===== config.mk =====
export PLATFORM = ihp-sg13g2
export DESIGN_NAME = load_data_aligner_flat
export DESIGN_NICKNAME = d
export VERILOG_FILES = /design/src/rtl/arm_mem_pkg.sv /design/src/rtl/load_data_aligner_if.sv /design/src/rtl/lane_extract.sv /design/src/rtl/load_data_aligner.sv /design/src/flat_wrapper.sv
export SDC_FILE = /design/constraint.sdc
export NUM_CORES = 1
export LEC_CHECK = 0
export ABC_AREA = 1
export BUFFER_PORTS_ARGS = -buffer_cell sg13g2_buf_2
export CORE_AREA = 22 22 187 190
export DETAILED_ROUTE_END_ITERATION = 8
export DIE_AREA = 0 0 209 212
export PLACE_DENSITY = 0.76
export REMOVE_ABC_BUFFERS = 1
export SYNTH_ARGS = -nofsm -noshare
export SYNTH_HDL_FRONTEND = slang
export SYNTH_SLANG_ARGS = --single-unit

===== constraint.sdc =====
create_clock -name Clk -period 2.1 [get_ports Clk]
set_input_delay 0.21 -clock Clk [delete_from_list [all_inputs] [get_ports Clk]]
set_output_delay 0.21 -clock Clk [all_outputs]
set_load 0.01 [all_outputs]

===== src/rtl/arm_mem_pkg.sv =====
// Shared memory-access encodings: load sizes (also used by the sign-extension
// unit), aligner FSM states and the default MFC timeout.
package arm_mem_pkg;

    localparam int unsigned ADDR_W          = 32;
    localparam int unsigned DATA_W          = 32;
    localparam int unsigned DEFAULT_TIMEOUT = 15;

    typedef enum logic [1:0] {
        BYTE  = 2'b00,
        HALF  = 2'b01,
        WORD  = 2'b10,
        DWORD = 2'b11
    } size_t;

    typedef enum logic [2:0] {
        ST_IDLE  = 3'd0,
        ST_REQ0  = 3'd1,
        ST_REQ1  = 3'd2,
        ST_DONE  = 3'd3,
        ST_FAULT = 3'd4
    } state_t;

    // Alignment legality for a load; rot_en relaxes only the word rule.
    function automatic logic is_aligned(input size_t size, input logic [2:0] low,
                                        input logic rot_en);
        logic ok;
        case (size)
            BYTE:    ok = 1'b1;
            HALF:    ok = (low[0] == 1'b0);
            WORD:    ok = rot_en || (low[1:0] == 2'b00);
            DWORD:   ok = (low == 3'b000);
            default: ok = 1'b0;
        endcase
        return ok;
    endfunction

endpackage


===== src/rtl/load_data_aligner_if.sv =====
// Load request / data-memory bundle between requester, aligner and memory.
interface load_data_aligner_if;
    import arm_mem_pkg::*;

    logic              Start;
    logic [ADDR_W-1:0] Addr;
    logic [1:0]        dataSize;
    logic              Busy;
    logic              MOV;
    logic [ADDR_W-1:0] MemAddr;
    logic [DATA_W-1:0] MemData;
    logic              MFC;
    logic [DATA_W-1:0] Data;
    logic [DATA_W-1:0] DataHi;
    logic [1:0]        SizeOut;
    logic              Done;
    logic              Err;

    // Requester plus memory side (drives request and memory response).
    modport master (
        output Start, Addr, dataSize, MemData, MFC,
        input  Busy, MOV, MemAddr, Data, DataHi, SizeOut, Done, Err
    );

    // Aligner side.
    modport slave (
        input  Start, Addr, dataSize, MemData, MFC,
        output Busy, MOV, MemAddr, Data, DataHi, SizeOut, Done, Err
    );

endinterface


===== src/rtl/lane_extract.sv =====
// Little-endian lane extraction: right-justifies and zero-fills the addressed
// byte/half of a memory word; words optionally rotate for unaligned loads.
module lane_extract
    import arm_mem_pkg::*;
(
    input  logic [DATA_W-1:0] word,
    input  logic [1:0]        offset,
    input  size_t             size,
    input  logic              rot_en,
    output logic [DATA_W-1:0] result_c
);

    logic [4:0]          byte_sh;
    logic [4:0]          half_sh;
    logic [2*DATA_W-1:0] rot_word;

    // Select and justify the requested lane.
    always_comb begin
        byte_sh  = {offset, 3'b000};
        half_sh  = {offset[1], 4'b0000};
        rot_word = {word, word} >> byte_sh;
        case (size)
            BYTE:    result_c = (word >> byte_sh) & 32'h0000_00FF;
            HALF:    result_c = (word >> half_sh) & 32'h0000_FFFF;
            WORD:    result_c = rot_en ? rot_word[DATA_W-1:0] : word;
            default: result_c = word;
        endcase
    end

endmodule


===== src/rtl/load_data_aligner.sv =====
// Memory-load aligner: MOV/MFC handshake with word-wide memory, alignment
// check, lane extraction and double-word assembly, with per-access timeout.
// Optional build macro LOAD_ROTATE_EN: unaligned word loads rotate instead of
// faulting.
module load_data_aligner
    import arm_mem_pkg::*;
#(
    parameter int unsigned TIMEOUT = DEFAULT_TIMEOUT,
    parameter int unsigned CNT_W   = 8
) (
    input logic                Clk,
    input logic                CLR,
    load_data_aligner_if.slave bus
);

`ifdef LOAD_ROTATE_EN
    localparam logic ROT_EN = 1'b1;
`else
    localparam logic ROT_EN = 1'b0;
`endif

    localparam logic [CNT_W-1:0] CNT_LIMIT = CNT_W'(TIMEOUT);

    state_t            state_q, state_d;
    logic [CNT_W-1:0]  cnt_q, cnt_d, cnt_inc;
    logic [1:0]        off_q, off_d;
    size_t             size_q, size_d;
    logic [DATA_W-1:0] lo_q, lo_d;
    logic [ADDR_W-1:0] memaddr_q, memaddr_d;
    logic [DATA_W-1:0] data_q, data_d;
    logic [DATA_W-1:0] datahi_q, datahi_d;
    logic [1:0]        sizeout_q, sizeout_d;
    logic              busy_q, busy_d;
    logic              mov_q, mov_d;
    logic              done_q, done_d;
    logic              err_q, err_d;
    logic [DATA_W-1:0] lane_c;
    logic              timed_out_c;

    lane_extract u_lane (
        .word     (bus.MemData),
        .offset   (off_q),
        .size     (size_q),
        .rot_en   (ROT_EN),
        .result_c (lane_c)
    );

    // Saturating access-cycle count and its timeout decision.
    always_comb begin
        cnt_inc     = (cnt_q == {CNT_W{1'b1}}) ? cnt_q : cnt_q + CNT_W'(1);
        timed_out_c = (cnt_inc >= CNT_LIMIT);
    end

    // Next-state and next-register logic.
    always_comb begin
        state_d   = state_q;
        cnt_d     = cnt_q;
        off_d     = off_q;
        size_d    = size_q;
        lo_d      = lo_q;
        memaddr_d = memaddr_q;
        data_d    = data_q;
        datahi_d  = datahi_q;
        sizeout_d = sizeout_q;

        case (state_q)
            ST_IDLE: begin
                cnt_d = '0;
                if (bus.Start) begin
                    off_d  = bus.Addr[1:0];
                    size_d = size_t'(bus.dataSize);
                    if (is_aligned(size_t'(bus.dataSize), bus.Addr[2:0], ROT_EN)) begin
                        memaddr_d = {bus.Addr[ADDR_W-1:2], 2'b00};
                        state_d   = ST_REQ0;
                    end else begin
                        state_d = ST_FAULT;
                    end
                end
            end
            ST_REQ0: begin
                if (bus.MFC) begin
                    cnt_d = '0;
                    if (size_q == DWORD) begin
                        lo_d      = lane_c;
                        memaddr_d = memaddr_q + ADDR_W'(4);
                        state_d   = ST_REQ1;
                    end else begin
                        data_d    = lane_c;
                        datahi_d  = '0;
                        sizeout_d = size_q;
                        state_d   = ST_DONE;
                    end
                end else if (timed_out_c) begin
                    cnt_d   = '0;
                    state_d = ST_FAULT;
                end else begin
                    cnt_d = cnt_inc;
                end
            end
            ST_REQ1: begin
                if (bus.MFC) begin
                    cnt_d     = '0;
                    data_d    = lo_q;
                    datahi_d  = bus.MemData;
                    sizeout_d = size_q;
                    state_d   = ST_DONE;
                end else if (timed_out_c) begin
                    cnt_d   = '0;
                    state_d = ST_FAULT;
                end else begin
                    cnt_d = cnt_inc;
                end
            end
            ST_DONE:  state_d = ST_IDLE;
            ST_FAULT: state_d = ST_IDLE;
            default:  state_d = ST_IDLE;
        endcase

        busy_d = (state_d != ST_IDLE);
        mov_d  = (state_d == ST_REQ0) || (state_d == ST_REQ1);
        done_d = (state_d == ST_DONE);
        err_d  = (state_d == ST_FAULT);
    end

    // State and output registers with synchronous clear.
    always_ff @(posedge Clk) begin
        if (CLR) begin
            state_q   <= ST_IDLE;
            cnt_q     <= '0;
            off_q     <= '0;
            size_q    <= BYTE;
            lo_q      <= '0;
            memaddr_q <= '0;
            data_q    <= '0;
            datahi_q  <= '0;
            sizeout_q <= '0;
            busy_q    <= 1'b0;
            mov_q     <= 1'b0;
            done_q    <= 1'b0;
            err_q     <= 1'b0;
        end else begin
            state_q   <= state_d;
            cnt_q     <= cnt_d;
            off_q     <= off_d;
            size_q    <= size_d;
            lo_q      <= lo_d;
            memaddr_q <= memaddr_d;
            data_q    <= data_d;
            datahi_q  <= datahi_d;
            sizeout_q <= sizeout_d;
            busy_q    <= busy_d;
            mov_q     <= mov_d;
            done_q    <= done_d;
            err_q     <= err_d;
        end
    end

    assign bus.Busy    = busy_q;
    assign bus.MOV     = mov_q;
    assign bus.MemAddr = memaddr_q;
    assign bus.Data    = data_q;
    assign bus.DataHi  = datahi_q;
    assign bus.SizeOut = sizeout_q;
    assign bus.Done    = done_q;
    assign bus.Err     = err_q;

endmodule

===== src/flat_wrapper.sv =====
// flat-port wrapper written by rule: the top's interface ports become plain ports
module load_data_aligner_flat import arm_mem_pkg::*;
#(
    parameter int unsigned TIMEOUT = DEFAULT_TIMEOUT,
    parameter int unsigned CNT_W   = 8
)
  (Clk, CLR, bus_Start, bus_Addr, bus_dataSize, bus_MemData, bus_MFC, bus_Busy, bus_MOV, bus_MemAddr, bus_Data, bus_DataHi, bus_SizeOut, bus_Done, bus_Err);
  load_data_aligner_if bus_i ();
  input logic Clk;
  input logic CLR;
  input wire logic [$bits(bus_i.Start)-1:0] bus_Start;
  input wire logic [$bits(bus_i.Addr)-1:0] bus_Addr;
  input wire logic [$bits(bus_i.dataSize)-1:0] bus_dataSize;
  input wire logic [$bits(bus_i.MemData)-1:0] bus_MemData;
  input wire logic [$bits(bus_i.MFC)-1:0] bus_MFC;
  output wire logic [$bits(bus_i.Busy)-1:0] bus_Busy;
  output wire logic [$bits(bus_i.MOV)-1:0] bus_MOV;
  output wire logic [$bits(bus_i.MemAddr)-1:0] bus_MemAddr;
  output wire logic [$bits(bus_i.Data)-1:0] bus_Data;
  output wire logic [$bits(bus_i.DataHi)-1:0] bus_DataHi;
  output wire logic [$bits(bus_i.SizeOut)-1:0] bus_SizeOut;
  output wire logic [$bits(bus_i.Done)-1:0] bus_Done;
  output wire logic [$bits(bus_i.Err)-1:0] bus_Err;
  assign bus_i.Start = bus_Start;
  assign bus_i.Addr = bus_Addr;
  assign bus_i.dataSize = bus_dataSize;
  assign bus_i.MemData = bus_MemData;
  assign bus_i.MFC = bus_MFC;
  assign bus_Busy = bus_i.Busy;
  assign bus_MOV = bus_i.MOV;
  assign bus_MemAddr = bus_i.MemAddr;
  assign bus_Data = bus_i.Data;
  assign bus_DataHi = bus_i.DataHi;
  assign bus_SizeOut = bus_i.SizeOut;
  assign bus_Done = bus_i.Done;
  assign bus_Err = bus_i.Err;
  load_data_aligner #(.TIMEOUT(TIMEOUT), .CNT_W(CNT_W)) u_core (.Clk(Clk), .CLR(CLR), .bus(bus_i));
endmodule

## Word level (Yosys, flattened, before mapping)

Index checks and enable logic that the tools add are counted.

- Bits in registers: 149
- Input bits: 70
- Output and inout bits: 102

- Add/subtract/negate cells: 2
- Magnitude comparators: 1
- Eq/ne operators: 18
- Shifts and indexed selects: 2
- Mux-type cells: 32
- Bitwise logic cells: 1
- Reduce and logical (&&, ||, !) cells: 15

Operators with widths:

| kind | count |
|---|---|
| $mux W32 | 10 |
| $pmux W32 S2 | 4 |
| $add A32 B3 Y32 const B | 1 |
| $shr A32 B5 Y16 | 1 |
| $shr A32 B5 Y8 | 1 |
| $mux W8 | 3 |
| $pmux W8 S2 | 1 |
| $mux W3 | 5 |
| $eq A3 B2 Y1 const B | 3 |
| $pmux W3 S3 | 1 |
| $add A8 B1 Y8 const B | 1 |
| $eq A8 B8 Y1 const B | 1 |
| $ge A8 B4 Y1 const B | 1 |
| $ne A2 B2 Y1 const B | 4 |
| $eq A2 B2 Y1 const B | 3 |
| $eq A3 B1 Y1 const B | 2 |
| $logic_not A2 Y1 | 3 |
| $logic_not A3 Y1 | 2 |
| $mux W2 | 3 |
| $reduce_bool A2 Y1 | 3 |
| $reduce_and A5 Y1 | 1 |
| $eq A2 B1 Y1 const B | 2 |
| $ne A2 B1 Y1 const B | 2 |
| $pmux W1 S4 | 1 |
| 10 further kinds | 12 |

## Longest topological paths before layout

Gate-level depths: netlist of run 1.

- Word-level depth: 9
- Depth in mapped cells: 18

## Hierarchy

Synthesis of run 1 repeated with hierarchy kept, for this count alone.

- Cells, all modules: 1089
- Area total of the unflattened synthesis: 14916.1 um2

By module, submodules not included:

| module | times used | cells an instance | area each (um2) |
|---|---|---|---|
| load_data_aligner | 1 | 784 | 12314.3 |
| lane_extract | 1 | 305 | 2601.8 |

## Worst setup path after synthesis of run 1

Ideal clock, no wire load.

- Path type: register to register
- From: reg u_core.memaddr_q[3] (netlist: u_core.bus.MemAddr[3])
- To: reg u_core.memaddr_q[29] (netlist: u_core.bus.MemAddr[29])
- Arrival: 2288 ps
- Data required time: 1974 ps
- Path slack: -314 ps
- Cell stages (with the launch flop): 17
- Path buffers: 1
- Clock period less this slack: 2414 ps
- Cell sequence: dfrbpq_1 nand2_2 nor3_2 nand4_1 nor3_2 nand4_1 nor3_2 nand4_1 nor3_2 nand3_1 nor3_2 nand3_1 buf_4 or2_2 xnor2_1 o21ai_1 a21oi_1

- Cells in the longest elaborated chain, start to end: 4

RTL lines:

| item | line | RTL |
|---|---|---|
| from (decl) | load_data_aligner.sv:29 | `logic [ADDR_W-1:0] memaddr_q, memaddr_d;` |
| from (signal assigned) | load_data_aligner.sv:147 | `memaddr_q <= memaddr_d;` |
| $add A32 B3 Y32 | load_data_aligner.sv:85 | `memaddr_d = memaddr_q + ADDR_W'(4);` |
| $mux W32 | load_data_aligner.sv:83 | `if (size_q == DWORD) begin` |
| $mux W32 | load_data_aligner.sv:81 | `if (bus.MFC) begin` |
| $pmux W32 S2 | load_data_aligner.sv:66 | `case (state_q)` |

Every way passes these cells. The select of a mux whose other input is x is not followed.
A chain may end at the register's enable or synchronous reset.

## Final worst setup path of run 1

- From: reg u_core.memaddr_q[3] (netlist: u_core.bus.MemAddr[3])
- To: reg u_core.memaddr_q[28] (netlist: u_core.bus.MemAddr[28])

The elaborated chain is that of the path after synthesis.

==> results.py, run 1 <==
metrics = {
    "min_path": {
        "min-delay-path-class": "in -> reg",
        "hold_start": "bus_MemData[2]",
        "hold_depth": 3,
    },
    "clock_network": {
        "clock_path_buffers": 3,
        "clk-insertion-delay-late_ns": 0.37,
        "htreeDepth": 5,
        "cts_root_buffer": "buf_8",
        "clk_transition_reported_paths_ns": 0.03,
        "numClockSinks": 142,
        "cts_tree": "done",
        "numCtsBuffers": 49,
        "postCtsHoldBufs": 0,
    },
    "drt": {
        "wl_per_cell_um": 24.12,
        "postRouteAntennaNets": 0,
        "drtIter0Drc": 434,
        "dr.pass1.iters": 6,
        "vias": 6895,
        "viasPerCell": 5.412,
        "drcViolationCount": 0,
        "wirelength_um": 30730,
    },
    "power": {
        "p_leak_nw": 721.8,
        "p_total_mw": 7.618,
        "peakVddDrop_mv": 4.081,
        "powerDensity_mw_per_mm2": 434.7,
    },
    "floorplanning": {
        "die_h_um": 212,
        "taps": 0,
        "die-area_mm2": 0.04431,
        "rows": 44,
        "initial_core_util_pct": 47.67,
        "fp.dieW_um": 209,
        "core-area_mm2": 0.02738,
        "ioPinCount": 172,
    },
    "sta": {
        "tightest_slew_ns": 0.3254,
        "fin_skew_ns": 0.01169,
        "rsz0062_at_grt": "true",
        "fin_crit_sh_pct": 106.1,
        "drv_fanout": 1,
        "hold_violations": 0,
        "setup_viol": 6,
        "final_max_slew_viol_count": 0,
        "fin_crit_ns": 2.228,
        "tns_ns": -0.5443,
        "setup_ws_ns": -0.1275,
        "fin_hold_ws_ns": 0.02625,
        "fmax_ghz": 0.4489,
        "relSlewSlack_pct": 87.02,
    },
    "synthesis": {
        "synth-warning-count": 1,
        "ys_seq_area_share_pct": 53.29,
        "yosysMostFrequentCell": "dfrbpq_1",
        "syn_area_per_cell_um2": 15.34,
        "ys_top_cells_by_area": "dfrbpq_1, a21oi_1, o21ai_1",
        "synth_ff_type": "dfrbpq_1",
        "yosys.area.top_type": "dfrbpq_1",
        "synth_seq_cells": 142,
        "syn-cell-area_mm2": 0.01305,
        "synthDistinctLibCells": 29,
        "syn_inst": 851,
        "yosysTopAreaCellShare_pct": 53.29,
        "synthTopCellsByCount": "dfrbpq_1, a21oi_1, inv_1",
    },
    "placed_design": {
        "hpwl_um": 24440,
        "portBuffers": 169,
        "place.gp.congestion": 0.5814,
        "dp_slack_ns": -0.1137,
    },
    "worst_setup_path": {
        "cp.arrival_ns": 2.45,
        "path_class": "reg -> reg",
        "r2r_cells": 18,
        "r2r-start": "u_core.bus.MemAddr[3]",
        "cp_max_fo": 4,
        "crit_required_ns": 2.33,
        "cp-startpoint": "u_core.bus.MemAddr[3]",
        "crit_path_end_kind": "flip-flop",
        "cp-start-kind": "flip-flop",
    },
    "layout": {
        "drive_gt1_share_pct": 19.07,
        "area_growth_pct": 34.23,
        "nets": 1332,
        "antenna_cells": 0,
    },
    "job": {
        "cap_viol_max_count": 0,
    },
    "global_routing": {
        "grt_max_degree": 17,
        "gr-total-overflow": 0,
        "grt_first_pass_wirelength_um": 47380,
        "grt_pass1_vias": 6949,
        "track_usage_pct": 9.231,
        "grt_antenna_before_repair": 0,
    },
    "status": {
        "status": "complete, but fails checks",
        "violations": "max-fanout violations, negative setup slack",
    },
}
[per-layer routing]
metal   vias to the layer above  routed length, um  track usage [%]
Metal5                        -                  4                0
Metal4                        4               1186           0.1401
Metal3                      198              13630            14.46
Metal2                     3040              15920            23.39
Metal1                     3653                  -                -
[worst max-delay path, cell delays in order, from the launching register on]
cell,delay [ns]
dfrbpq_2,0.19
nand2_2,0.06
nor3_2,0.10
nand4_1,0.11
buf_2,0.11
nor3_2,0.09
nand4_1,0.18
nor3_2,0.13
nand4_1,0.10
buf_2,0.10
nor3_2,0.09
nand3_1,0.14
nor3_2,0.11
nand3_1,0.09
buf_4,0.10
buf_1,0.08
o21ai_1,0.09
nand3_1,0.09
a221oi_1,0.13
[metrics by stage]
step / instance area [um^2] / utilization (%) / std cells
CTS: 17500 / 63.89 / 1273
global route: 17520 / 63.99 / 1274
global placement: 15870 / 57.97 / 1205
floorplan: 13600 / - / 937
finish: 17520 / 63.99 / 1274
detailed placement: 15870 / 57.97 / 1205
[repair_timing]
action / CTS / global route
setup buffers: 5 / 4
setup endpoints to repair: 5 / 9
gates resized for setup: 3 / 5
pin swaps: 2 / 4
[worst paths after layout]
| kind | to | slack (ns) |
|---|---|---|
| setup / recovery | u_core.bus.MemAddr[28] | -0.13 |
| hold / removal | u_core.bus.DataHi[2] | 0.03 |
| setup reg to reg | u_core.bus.MemAddr[28] | -0.13 |
| hold reg to reg | u_core.bus.DataHi[20] | 0.29 |
[placed cells by master (no fill, tap or decap)]
cell type and n:
buf_2 177, tielo 2, xnor2_1 9, xor2_1 1, a22oi_1 11, dfrbpq_1 140
nand2_2 2, nand2b_1 11, o21ai_1 107, tiehi 142, or2_2 1, nor3_2 6
nand2_1 102, nor2_1 48, a21oi_1 109, nand3_1 7, a221oi_1 16, and2_1 2
a21oi_2 4, a21o_1 38, buf_4 1, or2_1 1, inv_4 1, nor2b_1 10
dfrbpq_2 2, inv_1 122, nand4_1 4, buf_8 33, buf_1 96, buf_16 16
nor3_1 53
[where the power goes]
| part | internal (mW) | switching (mW) | total (mW) |
|---|---|---|---|
| Clock | 2.28 | 0.981 | 3.26 |
| Sequential | 3.77 | 0.0410 | 3.81 |
| Combinational | 0.195 | 0.355 | 0.549 |
[state kept, by name, indices dropped and copies added, names as in the netlist]
signal / cells
u_core.bus.DataHi: 32
u_core.cnt_q: 4
u_core.bus.Done: 1
u_core.size_q: 2
u_core.state_q: 3
u_core.lo_q: 32
u_core.off_q: 2
u_core.bus.Data: 32
u_core.bus.Busy: 1
u_core.bus.SizeOut: 2
u_core.bus.MemAddr: 30
u_core.bus.MOV: 1
[layout make-up]
| cell class | count | area (um^2) |
|---|---|---|
| Clock buffer | 49 | 1504 |
| Multi-Input combinational cell | 542 | 5022 |
| Tie cell | 144 | 1045 |
| Fill cell | 1412 | 9859 |
| Timing Repair Buffer | 274 | 2317 |
| Inverter | 109 | 598.8 |
| Sequential cell | 142 | 6960 |
| Clock inverter | 14 | 76.20 |
[cells by family (layout without fill, tap and decap cells)]
family	Yosys count	count (layout)	share of synthesized area, %
DFF	142	142	53.29
buffers and inverters	165	446	8.284
xor gates and xnor gates	10	10	1.112
other	2	144	0.1112
AOI/OAI and AO/OA	285	285	21.72
and+or+nand+nor	247	247	15.48
Power figures use the tool's default switching activity.
==> run 2, diff against run 1 <==
--- a/config.mk
+++ b/config.mk
@@ -10,7 +10,7 @@
 export CORE_AREA = 22 22 187 190
 export DETAILED_ROUTE_END_ITERATION = 8
 export DIE_AREA = 0 0 209 212
-export PLACE_DENSITY = 0.76
+export PLACE_DENSITY = 0.73
 export REMOVE_ABC_BUFFERS = 1
 export SYNTH_ARGS = -nofsm -noshare
 export SYNTH_HDL_FRONTEND = slang
==> constraint.sdc (replaced) <==
create_clock -name Clk -period 2.6 [get_ports Clk]
set_input_delay 0.26 -clock Clk [delete_from_list [all_inputs] [get_ports Clk]]
set_output_delay 0.26 -clock Clk [all_outputs]
set_load 0.01 [all_outputs]
==> results.py, run 2 (synthesis results as in run 1) <==
metrics = {
    "layout": {
        "postLayoutCellArea_mm2": 0.01739,
        "stdcell_count": 1259,
        "n_fill_cell": 1418,
        "final_common_cell": "buf_2",
        "final_cell_mix": "buf_2, tiehi, dfrbpq_1, inv_1, a21oi_1",
        "final_util_pct": 63.50,
        "antenna_cells": 0,
        "drive_gt1_share_pct": 18.67,
        "nets": 1317,
        "area_growth_pct": 33.19,
    },
    "worst_setup_path": {
        "r2r-start": "u_core.bus.MemAddr[2]",
        "cp_max_fo": 4,
        "cp.arrival_ns": 2.74,
        "path_class": "reg -> reg",
        "r2r_slack_ns": 0.09,
        "cp-start-kind": "flip-flop",
        "crit_path_end_kind": "flip-flop",
        "crit_required_ns": 2.84,
        "r2r_cells": 17,
        "timing.rr.end": "u_core.bus.MemAddr[27]",
    },
    "sta": {
        "fmax_ghz": 0.3992,
        "fin_skew_ns": 0.006150,
        "setup_viol": 0,
        "hold_violations": 0,
        "fin_crit_ns": 2.505,
        "tightest_slew_ns": 0.3421,
        "setup_ws_ns": 0.09473,
        "tns_ns": 0,
        "fin_hold_ws_ns": 0.07613,
        "relSlewSlack_pct": 86.36,
        "drv_fanout": 1,
        "final_max_slew_viol_count": 0,
        "fin_crit_sh_pct": 96.36,
    },
    "clock_network": {
        "numClockSinks": 142,
        "clk-insertion-delay-late_ns": 0.37,
        "cts_root_buffer": "buf_8",
        "cts_tree": "done",
        "clk_transition_reported_paths_ns": 0.03,
        "numCtsBuffers": 49,
        "clock_path_buffers": 3,
        "htreeDepth": 5,
    },
    "power": {
        "peakVddDrop_mv": 9.294,
        "p_total_mw": 6.143,
        "p_leak_nw": 728.5,
        "powerDensity_mw_per_mm2": 353.3,
    },
    "min_path": {
        "min-delay-path-class": "in -> reg",
        "holdPathEnd": "u_core.bus.DataHi[4]",
        "hold_depth": 3,
        "hold_start": "bus_MemData[4]",
    },
    "status": {
        "status": "complete, but fails checks",
        "violations": "max-fanout violations",
    },
    "drt": {
        "drcViolationCount": 0,
        "wl_per_cell_um": 23.97,
        "dr.pass1.iters": 5,
        "viasPerCell": 5.443,
        "postRouteAntennaNets": 0,
        "wirelength_um": 30170,
        "drtIter0Drc": 314,
        "vias": 6853,
    },
    "floorplanning": {
        "core-area_mm2": 0.02738,
        "die-area_mm2": 0.04431,
        "taps": 0,
        "ioPinCount": 172,
        "fp.dieW_um": 209,
        "die_h_um": 212,
        "initial_core_util_pct": 47.67,
        "rows": 44,
    },
    "placed_design": {
        "place.gp.congestion": 0.5896,
        "dp.cells": 1183,
        "hpwl_um": 23930,
        "dp_slack_ns": -0.03522,
        "portBuffers": 169,
        "postPlaceCellArea_mm2": 0.01570,
    },
    "job": {
        "cap_viol_max_count": 0,
    },
    "global_routing": {
        "gr-total-overflow": 0,
        "grt_pass1_vias": 6802,
        "grt_first_pass_wirelength_um": 45630,
        "grt_max_degree": 17,
        "track_usage_pct": 8.931,
        "grt_antenna_before_repair": 0,
    },
}
run 2: area by class of cell:
cell class                 instances  area (um^2)  area share, %
timing repair buffer             259         2199          12.65
sequential                       142         6962          40.04
multi-input combinational        542         5002          28.77
clock buffer                      49         1504          8.651
tie                              144         1045          6.011
clock inverter                    14        76.20         0.4383
inverter                         109        598.8          3.444
run 2: critical path, stage by stage, from the launching register on:
cell and delay, ns:
dfrbpq_2 0.20, nand2_2 0.06, nor3_2 0.12, nand4_1 0.19
nor3_2 0.14, nand4_1 0.19, nor3_2 0.14, nand4_1 0.11
buf_2 0.11, nor3_2 0.13, nand3_1 0.15, nor3_2 0.18
nand3_1 0.19, buf_2 0.12, buf_1 0.08, xnor2_1 0.09
a21o_1 0.11, a21oi_1 0.06
run 2: power by group:
part / internal (mW) / total [mW] / switching [mW]
sequential: 3.04 / 3.08 / 0.0331
combinational: 0.153 / 0.439 / 0.285
clock: 1.84 / 2.63 / 0.788
run 2: worst max-delay path by stage:
stage                                from                     end  cells after the start
floorplan               u_core.state_q[2]    u_core.bus.DataHi[0]                      9
global placement    u_core.bus.MemAddr[3]  u_core.bus.MemAddr[29]                     15
CTS                 u_core.bus.MemAddr[3]  u_core.bus.MemAddr[31]                     17
finish              u_core.bus.MemAddr[2]  u_core.bus.MemAddr[27]                     17
detailed placement  u_core.bus.MemAddr[3]  u_core.bus.MemAddr[29]                     15
global route        u_core.bus.MemAddr[2]  u_core.bus.MemAddr[31]                     18
run 2: routing by layer:
metal,track usage [%],routed length [um]
Metal2,21.98,15460
Metal3,14.59,13770
Metal4,0,892
Metal5,0,47
run 2: repair_timing:
action / in CTS / in global routing
setup buffers: 2 / 11
resized for setup: 0 / 4
setup endpoints to repair: 4 / 6
pin swaps: 2 / 10
hold buffers: 0 / 0
